File: src/rtl/detector_colisiones.sv
// Collision / scoring / bonus detector for the runner game.
// Watches the obstacle scroll tick, evaluates the hero against the obstacle
// two clock cycles later, and keeps lives, score, bonus progress and the
// win/lose verdict. All outputs are registered.
module detector_colisiones #(
    parameter logic [2:0] GAME       = 3'd3,
    parameter logic [1:0] VIDAS_INI  = 2'd3,
    parameter int         INVULN     = 2,
    parameter logic [1:0] BONOS_META = 2'd3,
    parameter int         BONO_PULSO = 4
) (
    input  logic       clk,
    input  logic       rst,
    input  logic [2:0] presente,
    input  logic       clk_obstaculos,
    input  logic [6:0] display_obs,
    input  logic [4:0] tipo_obs,
    input  logic [6:0] heroe,
    input  logic       accion,
    output logic [1:0] W_or_L,
    output logic       bono_tomado,
    output logic [1:0] vidas,
    output logic [7:0] puntaje
);

    localparam int INV_W = (INVULN < 1) ? 1 : $clog2(INVULN + 1);
    localparam int PUL_W = (BONO_PULSO < 2) ? 1 : $clog2(BONO_PULSO);

    localparam logic [INV_W-1:0] INV_LOAD  = INV_W'(INVULN);
    localparam logic [PUL_W-1:0] PUL_LOAD  = PUL_W'(BONO_PULSO - 1);
    localparam logic [4:0]       TIPO_BONO = 5'd16;

    typedef enum logic [2:0] {
        S_IDLE = 3'd0,
        S_PLAY = 3'd1,
        S_INV  = 3'd2,
        S_WIN  = 3'd3,
        S_LOSE = 3'd4
    } estado_t;

    estado_t          estado_q;
    logic             clk_obs_q;
    logic [1:0]       eval_q;
    logic [1:0]       vidas_q;
    logic [7:0]       puntaje_q;
    logic [1:0]       bonos_q;
    logic [INV_W-1:0] inv_q;
    logic [PUL_W-1:0] pulso_q;
    logic             bono_q;
    logic [1:0]       wl_q;

    logic             tick_s;
    logic             en_juego_s;
    logic             eval_s;
    logic             colision_s;
    logic             bono_s;
    logic [1:0]       vidas_d;
    logic [7:0]       puntaje_d;
    logic [1:0]       bonos_d;
    logic [INV_W-1:0] inv_d;

    // Tick strobe, evaluation qualifiers and the candidate updated counters.
    always_comb begin
        tick_s     = clk_obstaculos & ~clk_obs_q;
        en_juego_s = (estado_q == S_PLAY) || (estado_q == S_INV);
        eval_s     = eval_q[1] & en_juego_s;
        // Collisions are only checked outside the invulnerability window.
        colision_s = (estado_q == S_PLAY) && ((display_obs & heroe) != 7'd0);
        bono_s     = !colision_s && (tipo_obs == TIPO_BONO) && accion;
        bonos_d    = bonos_q + 2'd1;

        if (vidas_q != 2'd0) begin
            vidas_d = vidas_q - 2'd1;
        end else begin
            vidas_d = 2'd0;
        end

        if ((display_obs != 7'd0) && (puntaje_q != 8'hFF)) begin
            puntaje_d = puntaje_q + 8'd1;
        end else begin
            puntaje_d = puntaje_q;
        end

        if (inv_q != {INV_W{1'b0}}) begin
            inv_d = inv_q - {{(INV_W-1){1'b0}}, 1'b1};
        end else begin
            inv_d = {INV_W{1'b0}};
        end
    end

    // Game FSM with tick pipeline, bonus pulse stretcher and registered outputs.
    always_ff @(posedge clk) begin
        if (rst) begin
            estado_q  <= S_IDLE;
            clk_obs_q <= 1'b0;
            eval_q    <= 2'b00;
            vidas_q   <= VIDAS_INI;
            puntaje_q <= 8'd0;
            bonos_q   <= 2'd0;
            inv_q     <= {INV_W{1'b0}};
            pulso_q   <= {PUL_W{1'b0}};
            bono_q    <= 1'b0;
            wl_q      <= 2'b00;
        end else if (presente != GAME) begin
            // Leaving the game abandons everything, including pending evaluations.
            estado_q  <= S_IDLE;
            clk_obs_q <= clk_obstaculos;
            eval_q    <= 2'b00;
            vidas_q   <= VIDAS_INI;
            puntaje_q <= 8'd0;
            bonos_q   <= 2'd0;
            inv_q     <= {INV_W{1'b0}};
            pulso_q   <= {PUL_W{1'b0}};
            bono_q    <= 1'b0;
            wl_q      <= 2'b00;
        end else begin
            clk_obs_q <= clk_obstaculos;
            // Only ticks seen while actually playing lead to an evaluation.
            eval_q    <= {eval_q[0], tick_s & en_juego_s};

            // A new bonus restarts the pulse; otherwise it runs to completion
            // regardless of the game state.
            if (eval_s && bono_s) begin
                bono_q  <= 1'b1;
                pulso_q <= PUL_LOAD;
            end else if (pulso_q != {PUL_W{1'b0}}) begin
                pulso_q <= pulso_q - {{(PUL_W-1){1'b0}}, 1'b1};
            end else begin
                bono_q  <= 1'b0;
            end

            case (estado_q)
                S_IDLE: begin
                    estado_q  <= S_PLAY;
                    vidas_q   <= VIDAS_INI;
                    puntaje_q <= 8'd0;
                    bonos_q   <= 2'd0;
                    inv_q     <= {INV_W{1'b0}};
                    wl_q      <= 2'b00;
                end
                S_PLAY, S_INV: begin
                    if (eval_s) begin
                        if (colision_s) begin
                            vidas_q <= vidas_d;
                            if (vidas_d == 2'd0) begin
                                estado_q <= S_LOSE;
                                wl_q     <= 2'b01;
                            end else if (INVULN > 0) begin
                                estado_q <= S_INV;
                                inv_q    <= INV_LOAD;
                            end else begin
                                estado_q <= S_PLAY;
                            end
                        end else begin
                            puntaje_q <= puntaje_d;
                            if (bono_s) begin
                                bonos_q <= bonos_d;
                            end
                            if (bono_s && (bonos_d == BONOS_META)) begin
                                estado_q <= S_WIN;
                                wl_q     <= 2'b10;
                            end else if (estado_q == S_INV) begin
                                inv_q <= inv_d;
                                if (inv_d == {INV_W{1'b0}}) begin
                                    estado_q <= S_PLAY;
                                end
                            end
                        end
                    end
                end
                S_WIN, S_LOSE: begin
                    // Verdict and counters hold until the game is left.
                    estado_q <= estado_q;
                end
                default: begin
                    estado_q <= S_IDLE;
                    wl_q     <= 2'b00;
                end
            endcase
        end
    end

    assign W_or_L      = wl_q;
    assign bono_tomado = bono_q;
    assign vidas       = vidas_q;
    assign puntaje     = puntaje_q;

endmodule

File: config.mk
export PLATFORM = asap7
export DESIGN_NAME = detector_colisiones
export DESIGN_NICKNAME = d
export VERILOG_FILES = /design/src/rtl/detector_colisiones.sv
export SDC_FILE = /design/constraint.sdc
export NUM_CORES = 1
export LEC_CHECK = 0
export BUFFER_PORTS_ARGS = -buffer_cell BUFx2_ASAP7_75t_R
export CAP_MARGIN = 20
export CORE_AREA = 2 2 9.8 8.5
export CORNER = BC
export CTS_CLUSTER_SIZE = 14
export DETAILED_ROUTE_END_ITERATION = 16
export DIE_AREA = 0 0 11.8 10.5
export GPL_ROUTABILITY_DRIVEN = 0
export PLACE_DENSITY = 0.82
export SLEW_MARGIN = 10
export SYNTH_ARGS = -nofsm -noshare
export SYNTH_HDL_FRONTEND = slang
export SYNTH_SLANG_ARGS = --single-unit
File: constraint.sdc
# times in ps, capacitances in fF
create_clock -name clk -period 290 [get_ports clk]
set_input_delay 58 -clock clk [delete_from_list [all_inputs] [get_ports clk]]
set_output_delay 58 -clock clk [all_outputs]
set_load 1 [all_outputs]
# After elaboration in Yosys (flattened, before gate mapping)
# Index checks and enable logic that the tools add are counted.
dict set report totals {
  ff_bits 25
  inputBits 26
  out_inout_bits 13
  wordCells 104
}
dict set report classes {
  n_addsub 5
  eq_ne 21
  mux 35
  n_bitwise 6
  reduce_logical 27
}
# cell n
set op_table {}
lappend op_table {{2-bit two-way mux} 18}
lappend op_table {{8-bit two-way mux} 3}
lappend op_table {{3-bit two-way mux} 6}
lappend op_table {{2-bit case mux with 2 select lines} 4}
lappend op_table {{8-bit case mux with 2 select lines} 1}
lappend op_table {{4-bit AND reduction} 4}
lappend op_table {{3-bit inequality test (second input constant)} 5}
lappend op_table {{7-bit nonzero test} 2}
lappend op_table {{2-bit inequality test (second input constant)} 6}
lappend op_table {{2-bit nonzero test} 5}
lappend op_table {{3-bit case mux with 3 select lines} 1}
lappend op_table {{8-bit by 1-bit adder with 8-bit output (second input constant)} 1}
lappend op_table {{4-bit inequality test (second input constant)} 2}
lappend op_table {{8-bit inequality test (second input constant)} 1}
lappend op_table {{7-bit bitwise AND} 1}
lappend op_table {{3-bit by 2-bit == test with 1-bit output (second input constant)} 2}
lappend op_table {{1-bit logical AND} 6}
lappend op_table {{2-bit OR reduction} 3}
lappend op_table {{2-bit by 1-bit subtractor with 2-bit output (second input constant)} 3}
lappend op_table {{5-bit == test (second input constant)} 1}
lappend op_table {{5-bit AND reduction} 1}
lappend op_table {{2-bit logical NOT} 2}
lappend op_table {{1-bit bitwise AND} 3}
lappend op_table {{3-bit by 1-bit == test with 1-bit output (second input constant)} 1}
lappend op_table {{10 further kinds} 12}

# Logic depth before layout (Yosys ltp)
# Gate-level depths: netlist of the first run.
dict set report logic_depth {
  ltp_word 11
  mapped_depth 7
  mapped_depth_nobuf 5
}

# Worst setup path before layout of the first run
# No wires, ideal clock.
dict set report synth_timing {
  path_kind {input to register}
  startpoint {in tipo_obs[1]}
  endpoint {reg wl_q[1] (netlist: W_or_L[1])}
  setup_ps 10.1
  arrival_ps 203.5
  t_required_ps 279.9
  setup_slack_ps 76.4
  path_stages 5
  path_buffers 0
  path_cell_list {OR4x1 OR4x1 AO32x1 OR4x1 OA211x2}
}
dict set report synth_between {
  elab_chain_len 6
}
# element line_no
set synth_lines {}
lappend synth_lines {{start: declaration} 17} ;# input logic [4:0] tipo_obs,
lappend synth_lines {{5-bit == test} 69} ;# bono_s = !colision_s && (tipo_obs == TIPO_BONO) && accion;
lappend synth_lines {{1-bit logical AND (2 in a row)} 69}
lappend synth_lines {{1-bit logical AND} 159} ;# if (bono_s && (bonos_d == BONOS_META)) begin
lappend synth_lines {{3-bit inequality test (no source line)} n/a}
lappend synth_lines {{4-bit AND reduction (no source line)} n/a}
lappend synth_lines {{end signal: assignment} 103} ;# wl_q <= 2'b00;
lappend synth_lines {{end signal: assignment} 161} ;# wl_q <= 2'b10;
lappend synth_lines {{end signal: assignment} 177} ;# wl_q <= 2'b00;
lappend synth_lines {{end: declaration} 50} ;# logic [1:0] wl_q;
# Every way passes these cells.
# A chain may end at the register's enable or synchronous reset.

# Final worst setup path of the first run
dict set report layout_timing {
  startpoint {reg estado_q[2]}
  endpoint {reg puntaje_q[4] (netlist: puntaje[4])}
}
dict set report layout_between {
  elab_chain_len 5
  word_cells_on_any_way 13
  classes_between {5 x eq/ne; 1 x mux; 1 x bitwise; 6 x reduce/logical}
}
# element line_no
set layout_lines {}
lappend layout_lines {{start: declaration} 41} ;# estado_t estado_q;
lappend layout_lines {{start signal: assignment} 173} ;# estado_q <= estado_q;
lappend layout_lines {{3-bit by 1-bit == test with 1-bit output / 3-bit by 2-bit == test with 1-bit output (equally long branches)} {65, 68, 132}}
lappend layout_lines {{1-bit logical OR} 65} ;# en_juego_s = (estado_q == S_PLAY) || (estado_q == S_INV);
lappend layout_lines {{1-bit bitwise AND} 66} ;# eval_s = eval_q[1] & en_juego_s;
lappend layout_lines {{2-bit inequality test (no source line)} n/a}
lappend layout_lines {{4-bit AND reduction (no source line)} n/a}
lappend layout_lines {{end signal: assignment} 155} ;# puntaje_q <= puntaje_d;
lappend layout_lines {{end: declaration} 45} ;# logic [7:0] puntaje_q;
# Parallel ways exist; a longest one is shown, timed or not.

==> out/results.txt, run 1 <==
The run finished with clean final reports. The worst setup path is launched from a flip-flop. For the combined area of all synthesized cells, the log shows 22.2 sq um. The die covers 124 sq um. TritonCTS built the clock tree. The leakage power summed over all cells was 16.6 nW. At the placement stage, the worst setup path has a slack of 58.1 ps. In the final timing run, aggregate negative setup slack is 0 ps. In the synthesized netlist the dominant register cell turns out to be DFFHQNx1_ASAP7_75t_R.

For the count of buffers added by post-CTS timing repair for setup, the log shows 0. Of all nets on the critical path, the largest fanout is 11. Hold buffer count at CTS: 0. The height of the die is 10.5 microns. Worst clock skew on the final layout: 3.51 ps. Required time reported for the critical path endpoint: 319 ps. The post-layout worst setup margin was 75.9 ps. The logs give 2 for the clock tree buffer depth and 1667 for the via count of the first global-routing pass. At the pin with the least slew margin, the transition time is 70.7 ps. After clock tree synthesis, the clock-pin slew on the worst setup and hold paths is 32 ps. In this run the remaining antenna-violating nets after routing total 0. The run gives 2.92 mV as the largest vdd supply drop. The run gives 26.8% as the part of the power in the clock network.

Among all stages on the critical path, the largest delay is contributed by DFFHQNx1_ASAP7_75t_R. The area growth from synthesis to layout is 18.0%. Dividing the detail-routed wire length by the instance count gives 1.77 microns. The startpoint identified for the worst hold timing path is clk_obstaculos. In this run the power spent charging and discharging nets is 0.0554 mW. The areal power density over the cells was 8340 nW/um^2. Entering global routing, the biggest net connects 14 pins. The number of nets in the synthesized netlist is 210. The run gives 26.0 sq um as the placement-stage cell area. For this run, the post-layout net count is 248. Across every metal layer, demand over resource in global routing totals 4.63%. Counting the fill cells in the layout gives 253.

The diode insertion count for antenna repair is 0, and the share of the clock period used by the worst path after layout is 73.8%. 39 I/O pins were placed. Input and output buffers added on the ports amount to 38. Number of warning messages in the yosys log: 1. The sequential cells in the finished layout cover a total of 7.29 sq um. The setup path with the least slack is of type reg2reg.

The tools report the buffer cell driving the clock tree root as BUFx2_ASAP7_75t_R. Routed length on M2: 176 microns. Global routing finished with a remaining overflow of 0. The worst reg2reg path endpoint is puntaje[4]. In this run switching power makes up 25.3% of total power. After detailed routing, the number of vias per cell comes to 6.98.

The post-route netlist has 32.6% of its cells at a drive strength greater than 1. The hold path endpoint is eval_q[0]. The largest stage delay on the critical path was 67 ps. In this run, synthesis produced a sequential element count of 25. Subtracting the final worst setup slack from the clock period gives 214 ps. The logs give 32.8% for the portion of the post-synthesis area used by sequential elements and 0 for the number of pins with negative max-slew slack in the final report. Max-capacitance violation count: 0. Clock latency on the worst-skew pair, taken at its later pin, is 38 ps. After synthesis, the largest area contributor takes up 32.8% of total cell area. The total non-filler cell area in the finished layout was 26.3 sq um; the first-pass GRT wire length was 756 microns. Wire segments on M4 add up to 87 microns in the final route. The worst hold path belongs to the class in2reg.

The run gives 1864 as the count of vias placed by the detailed router. The H-tree level count is 1, and the share of async-settable or async-resettable flops after synthesis is 0%. The number of buffers added by the clock tree synthesis step is 3.

Measured along the x axis, the die boundary spans 11.8 microns. Traced cell by cell, the critical path runs through NAND3x1, OA31x2, AOI21x1, AND3x1, AO32x1. After detailed routing, the total wire length is 472 microns. The arrival time of data at the critical path endpoint was 244 ps; the overall power was 0.219 mW. Synthesis handed over a netlist of 184 instances. The tools report the worst hold slack as 28.7 ps. Setup repair after global routing left no endpoint under its margin. For the core area, the log shows 48.0 sq um. The final count of negative-setup-slack endpoints was 0; the timing-limited maximum frequency was 4670 MHz.

The final number of hold-violating endpoints came out at 0. The biggest area contributor in the post-synthesis netlist is DFFHQNx1_ASAP7_75t_R. The internal portion of total power is 0.164 mW, and the number of DRC markers in iteration 0 is 78.

In this run the tightest slew margin relative to its limit is 77.9%. Kind of end point of the critical path: a flip-flop. The hold-critical path depth works out to 2. The wire-length estimate of the detail-placed layout is 383 microns. The area of the multi-input gates was 13.3 sq um; the post-cts resize count was 0.

A synthesized cell averages 0.121 sq um. The most critical setup path has its startpoint at estado_q[2]. In this run the critical register-to-register path is launched from estado_q[2]. The synthesized netlist contains 31 unique library cells.

Once the floorplan was initialized, standard cells occupied 46.4% of the core. Ranked by total cell area, the synthesized netlist is headed by DFFHQNx1_ASAP7_75t_R, AND3x1_ASAP7_75t_R, OR3x1_ASAP7_75t_R, INVx1_ASAP7_75t_R, OR4x1_ASAP7_75t_R. The first detailed-routing pass ran for 4 iterations. For the standard-cell row count, the log shows 23. For this design, the sink count on the clock tree is 25. In the routed design, unresolved DRC markers number 0. The M3 routed wirelength was 191 microns; the worst reg2reg path depth was 5.

The relative contribution of sequential cells to total power is 59.5%. Setup slack on the worst reg-to-reg path comes out at 76 ps. Combinational cells account for 13.7% of the total power.
[through the flow]
stage	util, %	instances
after global routing	54.8	267
after CTS	54.8	267
after floorplan	-	184
final	54.8	267
after global placement	54.2	263
after detailed placement	54.2	263
[metal layers]
layer  part of all wire [%]  GRT usage (%)  vias to the layer above
M3                       40           7.44                      137
M6                        0              0                        0
M1                        -              -                      752
M2                       37           10.2                      955
M7                        0              0                        -
M5                      3.6           1.55                        0
M4                       18           3.75                       20
[cells by family after synthesis]
group	synth area share (%)
AOI/OAI and AO/OA	25.5
and+or+nand+nor	33.6
xor gates and xnor gates	0.721
buffers and inverters	7.47
DFF	32.8
[critical path: cells and delay by family, from the launching register on]
family | cells | cell delay [ps]
and+or+nand+nor | 2 | 49
DFF | 1 | 67
AOI/OAI and AO/OA | 3 | 87
[power groups by stage]
stage	clock network (mW)	logic, mW	registers [mW]
2_1_floorplan	0	0.0206	0.135
3_3_place_gp	0	0.0296	0.136
3_5_place_dp	0	0.0297	0.136
4_1_cts	0.0599	0.0298	0.130
5_1_grt	0.0643	0.0311	0.131
6_report	0.0586	0.0300	0.130
[how the worst max path moves through the flow]
stage                            end  slack (ps)  cells after the start
after detailed placement   W_or_L[1]          58                      6
after CTS                 puntaje[4]          78                      5
after floorplan            W_or_L[1]          76                      5
final                     puntaje[4]          76                      5
after global routing      puntaje[4]          70                      5
after global placement     W_or_L[1]          60                      6
[cells in the final DEF, fill, tap and decap left out, types with 8 or more instances in the layout]
master | netlist | routed
BUFx2_ASAP7_75t_R | 3 | 42
INVx1_ASAP7_75t_R | 27 | 27
DFFHQNx1_ASAP7_75t_R | 25 | 25
AND3x1_ASAP7_75t_R | 14 | 14
OR3x1_ASAP7_75t_R | 14 | 14
AND2x2_ASAP7_75t_R | 10 | 10
OR4x1_ASAP7_75t_R | 10 | 10
AO21x1_ASAP7_75t_R | 9 | 9
AOI21x1_ASAP7_75t_R | 8 | 8
[flip-flops by register name (all words and copies together), names as in the netlist]
register	cells
eval_q	2
W_or_L	2
bono_tomado	1
inv_q	2
pulso_q	2
estado_q	3
puntaje	8
vidas	2
bonos_q	2
clk_obs_q	1
[area by class of cell]
type / count / area share [%]
multi-input combinational: 126 / 50.6
timing repair buffer: 39 / 10.9
inverter: 27 / 4.50
tap: 46 / 5.11
sequential: 25 / 27.8
clock buffer: 4 / 1.11
[cells in the mapped netlist (all sizes together) (2+ instances only)]
library cell	instances
AND2	10
AND3	15
AND4	6
AND5	3
AO21	9
AO22	3
AO32	7
AOI21	8
AOI211	2
BUF	6
DFFHQN	25
INV	27
NAND2	7
NAND3	3
NOR2	4
NOR3	2
OA21	7
OA211	5
OAI21	2
OR2	2
OR3	14
OR4	10
No activity file was read; power rests on OpenSTA's default activity.
==> inputs of run 2 (changes only) <==
Clock period 290 ps to 220 ps, I/O delays scaled along.
==> run 2 against run 1 <==
Clock skew up 0.32 ps. Sequential power grew 32%. Non-clock buffer count grew 8. Final area grew 2.7%. Register-to-register slack worse by 62 ps. Final cell count is 3.0% higher. Global-route usage up 0.23 points. First-iteration DRC count decreased by 35%. Via count shrank 0.32%. Count of clock-buffer cells in the layout is the same. Critical path type unchanged. Critical endpoint is now puntaje[5].
==> out/results.txt, run 2 (synthesized netlist as in run 1, its figures left out) <==
The run finished with clean final reports. The number of buffers and inverters on the critical path was 0 (unchanged); the max-capacitance violation count was 0 (unchanged). The tools report the capture point of the critical path as puntaje[5] (was puntaje[4]). The mean routed wirelength per cell was 1.79 microns (was 1.77 microns). For the worst hold slack, the log shows 14.6 ps (was 28.7 ps).

The clock insertion delay at the later pin of the skew report came out at 37 ps (was 38 ps). The number of port buffers was 38 (unchanged); the number of nets with antenna violations after routing was 0 (unchanged). Final count of negative-setup-slack endpoints: 0 (unchanged). Maximum number of pins on one net before global-route repair: 23 (was 14).

The half-perimeter wire length after placement is 407 microns (was 383 microns), and the worst clock skew on the final layout is 3.84 ps (was 3.51 ps). The standard-cell row count is 23 (unchanged), and the count of unresolved DRC violations after routing is 0 (unchanged). The register-to-register setup slack came out at 14 ps (was 76 ps).

Kind of end point of the critical path: a flip-flop (unchanged). The most common library cell in the layout ignoring fill and taps was BUFx2_ASAP7_75t_R (unchanged). The H-tree level count is 1 (unchanged). The path class of the lowest-slack min-delay path was in2reg (unchanged). The first-pass GRT wire length was 799 microns (was 756 microns); the post-detailed-route via-to-cell ratio was 6.76 (was 6.98). The clock tree buffer depth is 2 (unchanged), and the via count of the first global-routing pass is 1678 (was 1667). The logs give 80.0% (was 77.9%) for the worst-case headroom to the max-slew limit and 51 (was 78) for the number of DRC markers in iteration 0.

The layout overhead on the synthesized area is 21.2% (was 18.0%), and the filler-free cell count of the finished design is 275 (was 267). Clock period minus final worst setup slack: 206 ps (was 214 ps). Worst-path cell chain: NAND3x1, OA31x2, AO21x1, OR3x1, AO32x1 (was NAND3x1, OA31x2, AOI21x1, AND3x1, AO32x1). The logs give 46.4% (unchanged) for the initial standard-cell utilization of the core and 248 ps (was 319 ps) for the required time reported for the critical path endpoint. The number of flip-flops under the largest register name came out at 8 (unchanged). For the count of vias placed by the detailed router, the log shows 1858 (was 1864). The worst reg2reg path depth was 5 (unchanged); the horizontal extent of the die was 11.8 microns (unchanged).

TritonCTS built the clock tree. The logs give 4.85% (was 4.63%) for the global routing usage summed across all routing layers and 17.6 nW (was 16.6 nW) for the leakage power summed over all cells. The startpoint of the worst-slack reg-to-reg timing path is estado_q[1] (was estado_q[2]). The overall overflow remaining after global route was 0 (unchanged); the number of pins with negative max-slew slack in the final report was 0 (unchanged). The clock-pin slew reported for the worst setup and hold paths after clock tree synthesis came out at 31 ps (was 32 ps).

For the diode insertion count for antenna repair, the log shows 0 (unchanged). The largest stage delay on the critical path was 64 ps (was 67 ps). The tools report the worst reg2reg path endpoint as puntaje[5] (was puntaje[4]).

Top cell family by delay on the critical path: compound AO/OA/AOI/OAI gates (unchanged). For the largest vdd supply drop, the log shows 3.15 mV (was 2.92 mV). Setup repair after global routing left no endpoint under its margin. The share of the clock period used by the worst path after layout came out at 93.8% (was 73.8%). The areal power density over the cells was 10700 nW/um^2 (was 8340 nW/um^2); the top-level port count was 39 (unchanged). The number of buffers added by the clock tree synthesis step was 3 (unchanged). Buffer cell driving the clock tree root: BUFx2_ASAP7_75t_R (unchanged). The tools report the post-cts resize count as 0 (unchanged). The startpoint of the worst setup timing path is estado_q[1] (was estado_q[2]).

The run gives 0 (unchanged) as the hold buffer count at CTS. The number of clock sinks is 25 (unchanged). Commonest cells after routing, fill and taps aside: BUFx2_ASAP7_75t_R, INVx1_ASAP7_75t_R, DFFHQNx1_ASAP7_75t_R (unchanged). The run gives 256 (was 248) as the total number of nets in the final design.

The largest fanout of any net on the critical path works out to 10 (was 11). The final number of hold-violating endpoints was 0 (unchanged). For the placed cell count, the log shows 271 (was 263). The setup TNS was 0 ps (unchanged). Core area: 48.0 sq um (unchanged).

The arrival time of data at the critical path endpoint came out at 234 ps (was 244 ps). For the timing-limited maximum frequency, the log shows 4840 MHz (was 4670 MHz). The highest-delay cell along the critical path is DFFHQNx1_ASAP7_75t_R (unchanged).

The tools report the final core area utilization as 56.2% (was 54.8%). The share of post-route cells with drive strength above 1 is 34.9% (was 32.6%), and the height of the die is 10.5 microns (unchanged). The slew at the pin with the worst max-slew slack was 64.1 ps (was 70.7 ps). The area of the die was 124 sq um (unchanged); the number of detailed-route iterations in the first pass was 4 (unchanged). The count of buffers added by post-CTS timing repair for setup was 0 (unchanged); the aggregate routed wire length was 492 microns (was 472 microns). The number of cells on the critical path was 5 (unchanged). The startpoint type of the worst setup path is a flip-flop (unchanged). The kind of critical path is reg2reg (unchanged).
run 2: cell types whose count changed in the layout (fill, tap and decap cells not counted), sizes merged:
cell	before	now
BUF	43	51
run 2: routing by layer:
metal	wire (microns)	GRT usage, %	vias to the layer above	part of all wire, %
M7	0	0	-	0
M6	0	0	0	0
M5	15	1.09	0	3.0
M4	79	3.65	16	16
M3	210	8.47	142	43
M2	187	10.7	932	38
M1	-	-	768	-
run 2: worst register-to-register path, stage by stage, from the launching register on:
cell	delay, ps
DFFHQNx1_ASAP7_75t_R	64
NAND3x1_ASAP7_75t_R	31
OA31x2_ASAP7_75t_R	36
AO21x1_ASAP7_75t_R	31
OR3x1_ASAP7_75t_R	17
AO32x1_ASAP7_75t_R	19
run 2: through the flow:
stage / instance area (sq um) / power, mW / setup slack [ps]
3_3_place_gp: 26.7 / 0.219 / 10.1
2_1_floorplan: 22.2 / 0.205 / 20.4
3_5_place_dp: 26.7 / 0.219 / 6.48
5_1_grt: 27.0 / 0.296 / 7.81
4_1_cts: 27.0 / 0.290 / 15.1
6_report: 27.0 / 0.288 / 13.6
run 2: worst min-delay path by stage:
stage,start,end,slack (ps),depth (start not counted)
floorplan,clk_obs_q,eval_q[0],32,1
detailed placement,clk_obs_q,eval_q[0],33,1
global route,clk_obstaculos,eval_q[0],13,2
CTS,clk_obstaculos,eval_q[0],14,2
finish,clk_obstaculos,eval_q[0],15,2
global placement,clk_obs_q,eval_q[0],32,1
run 2: where the power goes:
part           total, mW  switching [mW]  internal [mW]
clock             0.0751          0.0506         0.0245
combinational     0.0412          0.0199         0.0213
sequential         0.172        0.000810          0.171
run 2: area by class of cell:
class / instances / area [sq um]
Tap cell: 46 / 1.34
Fill cell: 253 / 21.0
Clock buffer: 4 / 0.292
Sequential cell: 25 / 7.29
Timing Repair Buffer: 47 / 3.56
Multi-Input combinational cell: 126 / 13.3
Inverter: 27 / 1.18
==> inputs of run 3 (changes only) <==
Settings changed: CTS_BUF_LIST set to BUFx4_ASAP7_75t_R.
==> run 3 against run 2 <==
Largest power group unchanged. Register-to-register slack better by 2 ps. Total power is 6.8% higher. Die area stayed put. Combinational power about the same. Sequential power about the same. Setup slack better by 1.6 ps. Critical path type unchanged. Highest routed layer unchanged. Largest cell class unchanged. Sequential cell count unchanged. Non-clock buffer count unchanged.
==> out/results.txt, run 3 (synthesized netlist as in run 1, its figures left out) <==
The largest fanout of any net on the critical path works out to 10 (unchanged). The number of detailed-route iterations in the first pass was 4 (unchanged). The global routing usage summed across all routing layers is 4.85% (about the same), and the number of clock sinks is 25 (unchanged). The internal portion of total power was 0.236 mW (was 0.217 mW); the combinational group share of total power was 13.4% (was 14.3%). The run gives 124 sq um (unchanged) as the area of the die.

The horizontal extent of the die was 11.8 microns (unchanged); the number of port buffers was 38 (unchanged). The flow ran to the end, and the final reports show no timing, DRC or antenna violations. The total number of nets in the final design is 256 (unchanged).

The logs give 10.6% (was 10.7%) for the global-route M2 utilization and 0 (unchanged) for the final number of hold-violating endpoints. The diode insertion count for antenna repair was 0 (unchanged); the clock-pin slew reported for the worst setup and hold paths after clock tree synthesis was 20 ps (was 31 ps). For the number of nets with antenna violations after routing, the log shows 0 (unchanged). The power spent charging and discharging nets came out at 0.0717 mW (was 0.0713 mW).

The path class of the lowest-slack min-delay path was in2reg (unchanged). The mean routed wirelength per cell was 1.80 microns (was 1.79 microns). The kind of end point of the critical path is a flip-flop (unchanged).

The slew at the pin with the worst max-slew slack was 66.1 ps (was 64.1 ps); the arrival time of data at the critical path endpoint was 237 ps (was 234 ps). The run gives 1 (unchanged) as the H-tree level count. The hold-critical path depth was 2 (unchanged); the clock tree buffer depth was 2 (unchanged). The maximum number of pins on one net before global-route repair was 23 (unchanged). The part of the power in the clock network was 30.8% (was 26.1%); the setup TNS was 0 ps (unchanged).

The height of the die came out at 10.5 microns (unchanged). The tools report the largest vdd supply drop as 3.48 mV (was 3.15 mV). Setup repair after global routing left no endpoint under its margin. The number of flip-flops under the largest register name is 8 (unchanged), and the worst reg2reg path depth is 5 (unchanged). The leakage power summed over all cells came out at 17.8 nW (was 17.6 nW).

Count of unresolved DRC violations after routing: 0 (unchanged). The hold buffer count at CTS is 0 (unchanged). The tools report the number of pins with negative max-slew slack in the final report as 0 (unchanged). The most common library cell in the layout ignoring fill and taps was BUFx2_ASAP7_75t_R (unchanged). The logs give 0 (unchanged) for the overall overflow remaining after global route and 495 microns (was 492 microns) for the aggregate routed wire length. The initial standard-cell utilization of the core was 46.4% (unchanged); the layout overhead on the synthesized area was 21.7% (was 21.2%). The clock period minus final worst setup slack is 205 ps (was 206 ps), and the relative contribution of sequential cells to total power is 55.8% (was 59.6%).

The tools report the startpoint type of the worst setup path as a flip-flop (unchanged). The most used routing layer was M2 (unchanged). The core area is 48.0 sq um (unchanged), and the worst clock skew on the final layout is 2.31 ps (was 3.84 ps). The post-cts resize count is 0 (unchanged). Standard-cell row count: 23 (unchanged).

The final count of negative-setup-slack endpoints was 0 (unchanged); the number of DRC markers in iteration 0 was 68 (was 51). The clock insertion delay at the later pin of the skew report is 40 ps (was 37 ps). The worst-case headroom to the max-slew limit is 79.3% (was 80.0%), and the share of post-route cells with drive strength above 1 is 34.9% (unchanged). The tools report the timing-limited maximum frequency as 4880 MHz (was 4840 MHz). TritonCTS built the clock tree. The count of buffers added by post-CTS timing repair for setup was 0 (unchanged). First-pass GRT wire length: 798 microns (was 799 microns). The share of total power consumed by net switching is 23.3% (was 24.8%). The M3 layer usage reported by global route was 8.47% (unchanged).

For the count of vias placed by the detailed router, the log shows 1889 (was 1858). The number of buffers added by the clock tree synthesis step came out at 3 (unchanged). The kind of critical path was reg2reg (unchanged). Commonest cells after routing, fill and taps aside: BUFx2_ASAP7_75t_R, INVx1_ASAP7_75t_R, DFFHQNx1_ASAP7_75t_R (unchanged). For the M4 usage, the log shows 3.65% (unchanged).

The buffer cell driving the clock tree root is BUFx4_ASAP7_75t_R (was BUFx2_ASAP7_75t_R). The tools report the max-capacitance violation count as 0 (unchanged). The via count of the first global-routing pass was 1678 (unchanged); the share of the clock period used by the worst path after layout was 93.1% (was 93.8%). The required time reported for the critical path endpoint is 252 ps (was 248 ps), and the half-perimeter wire length after placement is 407 microns (unchanged). The top-level port count is 39 (unchanged), and the areal power density over the cells is 11400 nW/um^2 (was 10700 nW/um^2).

The post-detailed-route via-to-cell ratio was 6.87 (was 6.76). The run gives 56.5% (was 56.2%) as the final core area utilization.
==> run 3: power by group through the flow <==
stage	clock [mW]	sequential, mW	combinational (mW)
2_1_floorplan	0	0.178	0.0271
3_3_place_gp	0	0.178	0.0404
3_5_place_dp	0	0.178	0.0409
4_1_cts	0.0963	0.172	0.0411
5_1_grt	0.100	0.171	0.0428
6_report	0.0947	0.172	0.0412
==> run 3: through the flow <==
step / instance area (sq um) / hold slack (ps) / instances / power (mW) / worst slack [ps]
2_1_floorplan: 22.2 / 31.9 / 184 / 0.205 / 20.4
3_3_place_gp: 26.7 / 32.3 / 271 / 0.219 / 10.1
3_5_place_dp: 26.7 / 33.0 / 271 / 0.219 / 6.48
4_1_cts: 27.1 / 11.5 / 275 / 0.309 / 18.0
5_1_grt: 27.1 / 11.3 / 275 / 0.315 / 10.6
6_report: 27.1 / 12.0 / 275 / 0.308 / 15.2
==> run 3: path summary, 6_finish.rpt <==
kind,start,endpoint,slack [ps]
worst max-delay path,estado_q[1],puntaje[5],15
worst max register to register,estado_q[1],puntaje[5],15
worst min-delay path,clk_obstaculos,eval_q[0],12
worst min register to register,clk_obs_q,eval_q[0],33
==> run 3: layer usage <==
layer	share of wire, %	vias to the layer above	routed length, microns
M3	43	148	214
M4	16	16	81
M2	37	957	184
M5	3.0	0	15
M7	0	-	0
M6	0	0	0
M1	-	768	-
==> run 3: layout make-up <==
class	count	area, sq um
inverters	27	1.18
well taps	46	1.34
clock buffers	4	0.408
fillers	249	20.9
repair buffers	47	3.56
flip-flops and latches	25	7.29
multi-input cells	126	13.3
==> run 3: worst max-delay path, stage by stage, from the launching register on <==
cell,delay [ps]
DFFHQNx1_ASAP7_75t_R,62
NAND3x1_ASAP7_75t_R,30
OA31x2_ASAP7_75t_R,36
AO21x1_ASAP7_75t_R,30
OR3x1_ASAP7_75t_R,16
AO32x1_ASAP7_75t_R,19
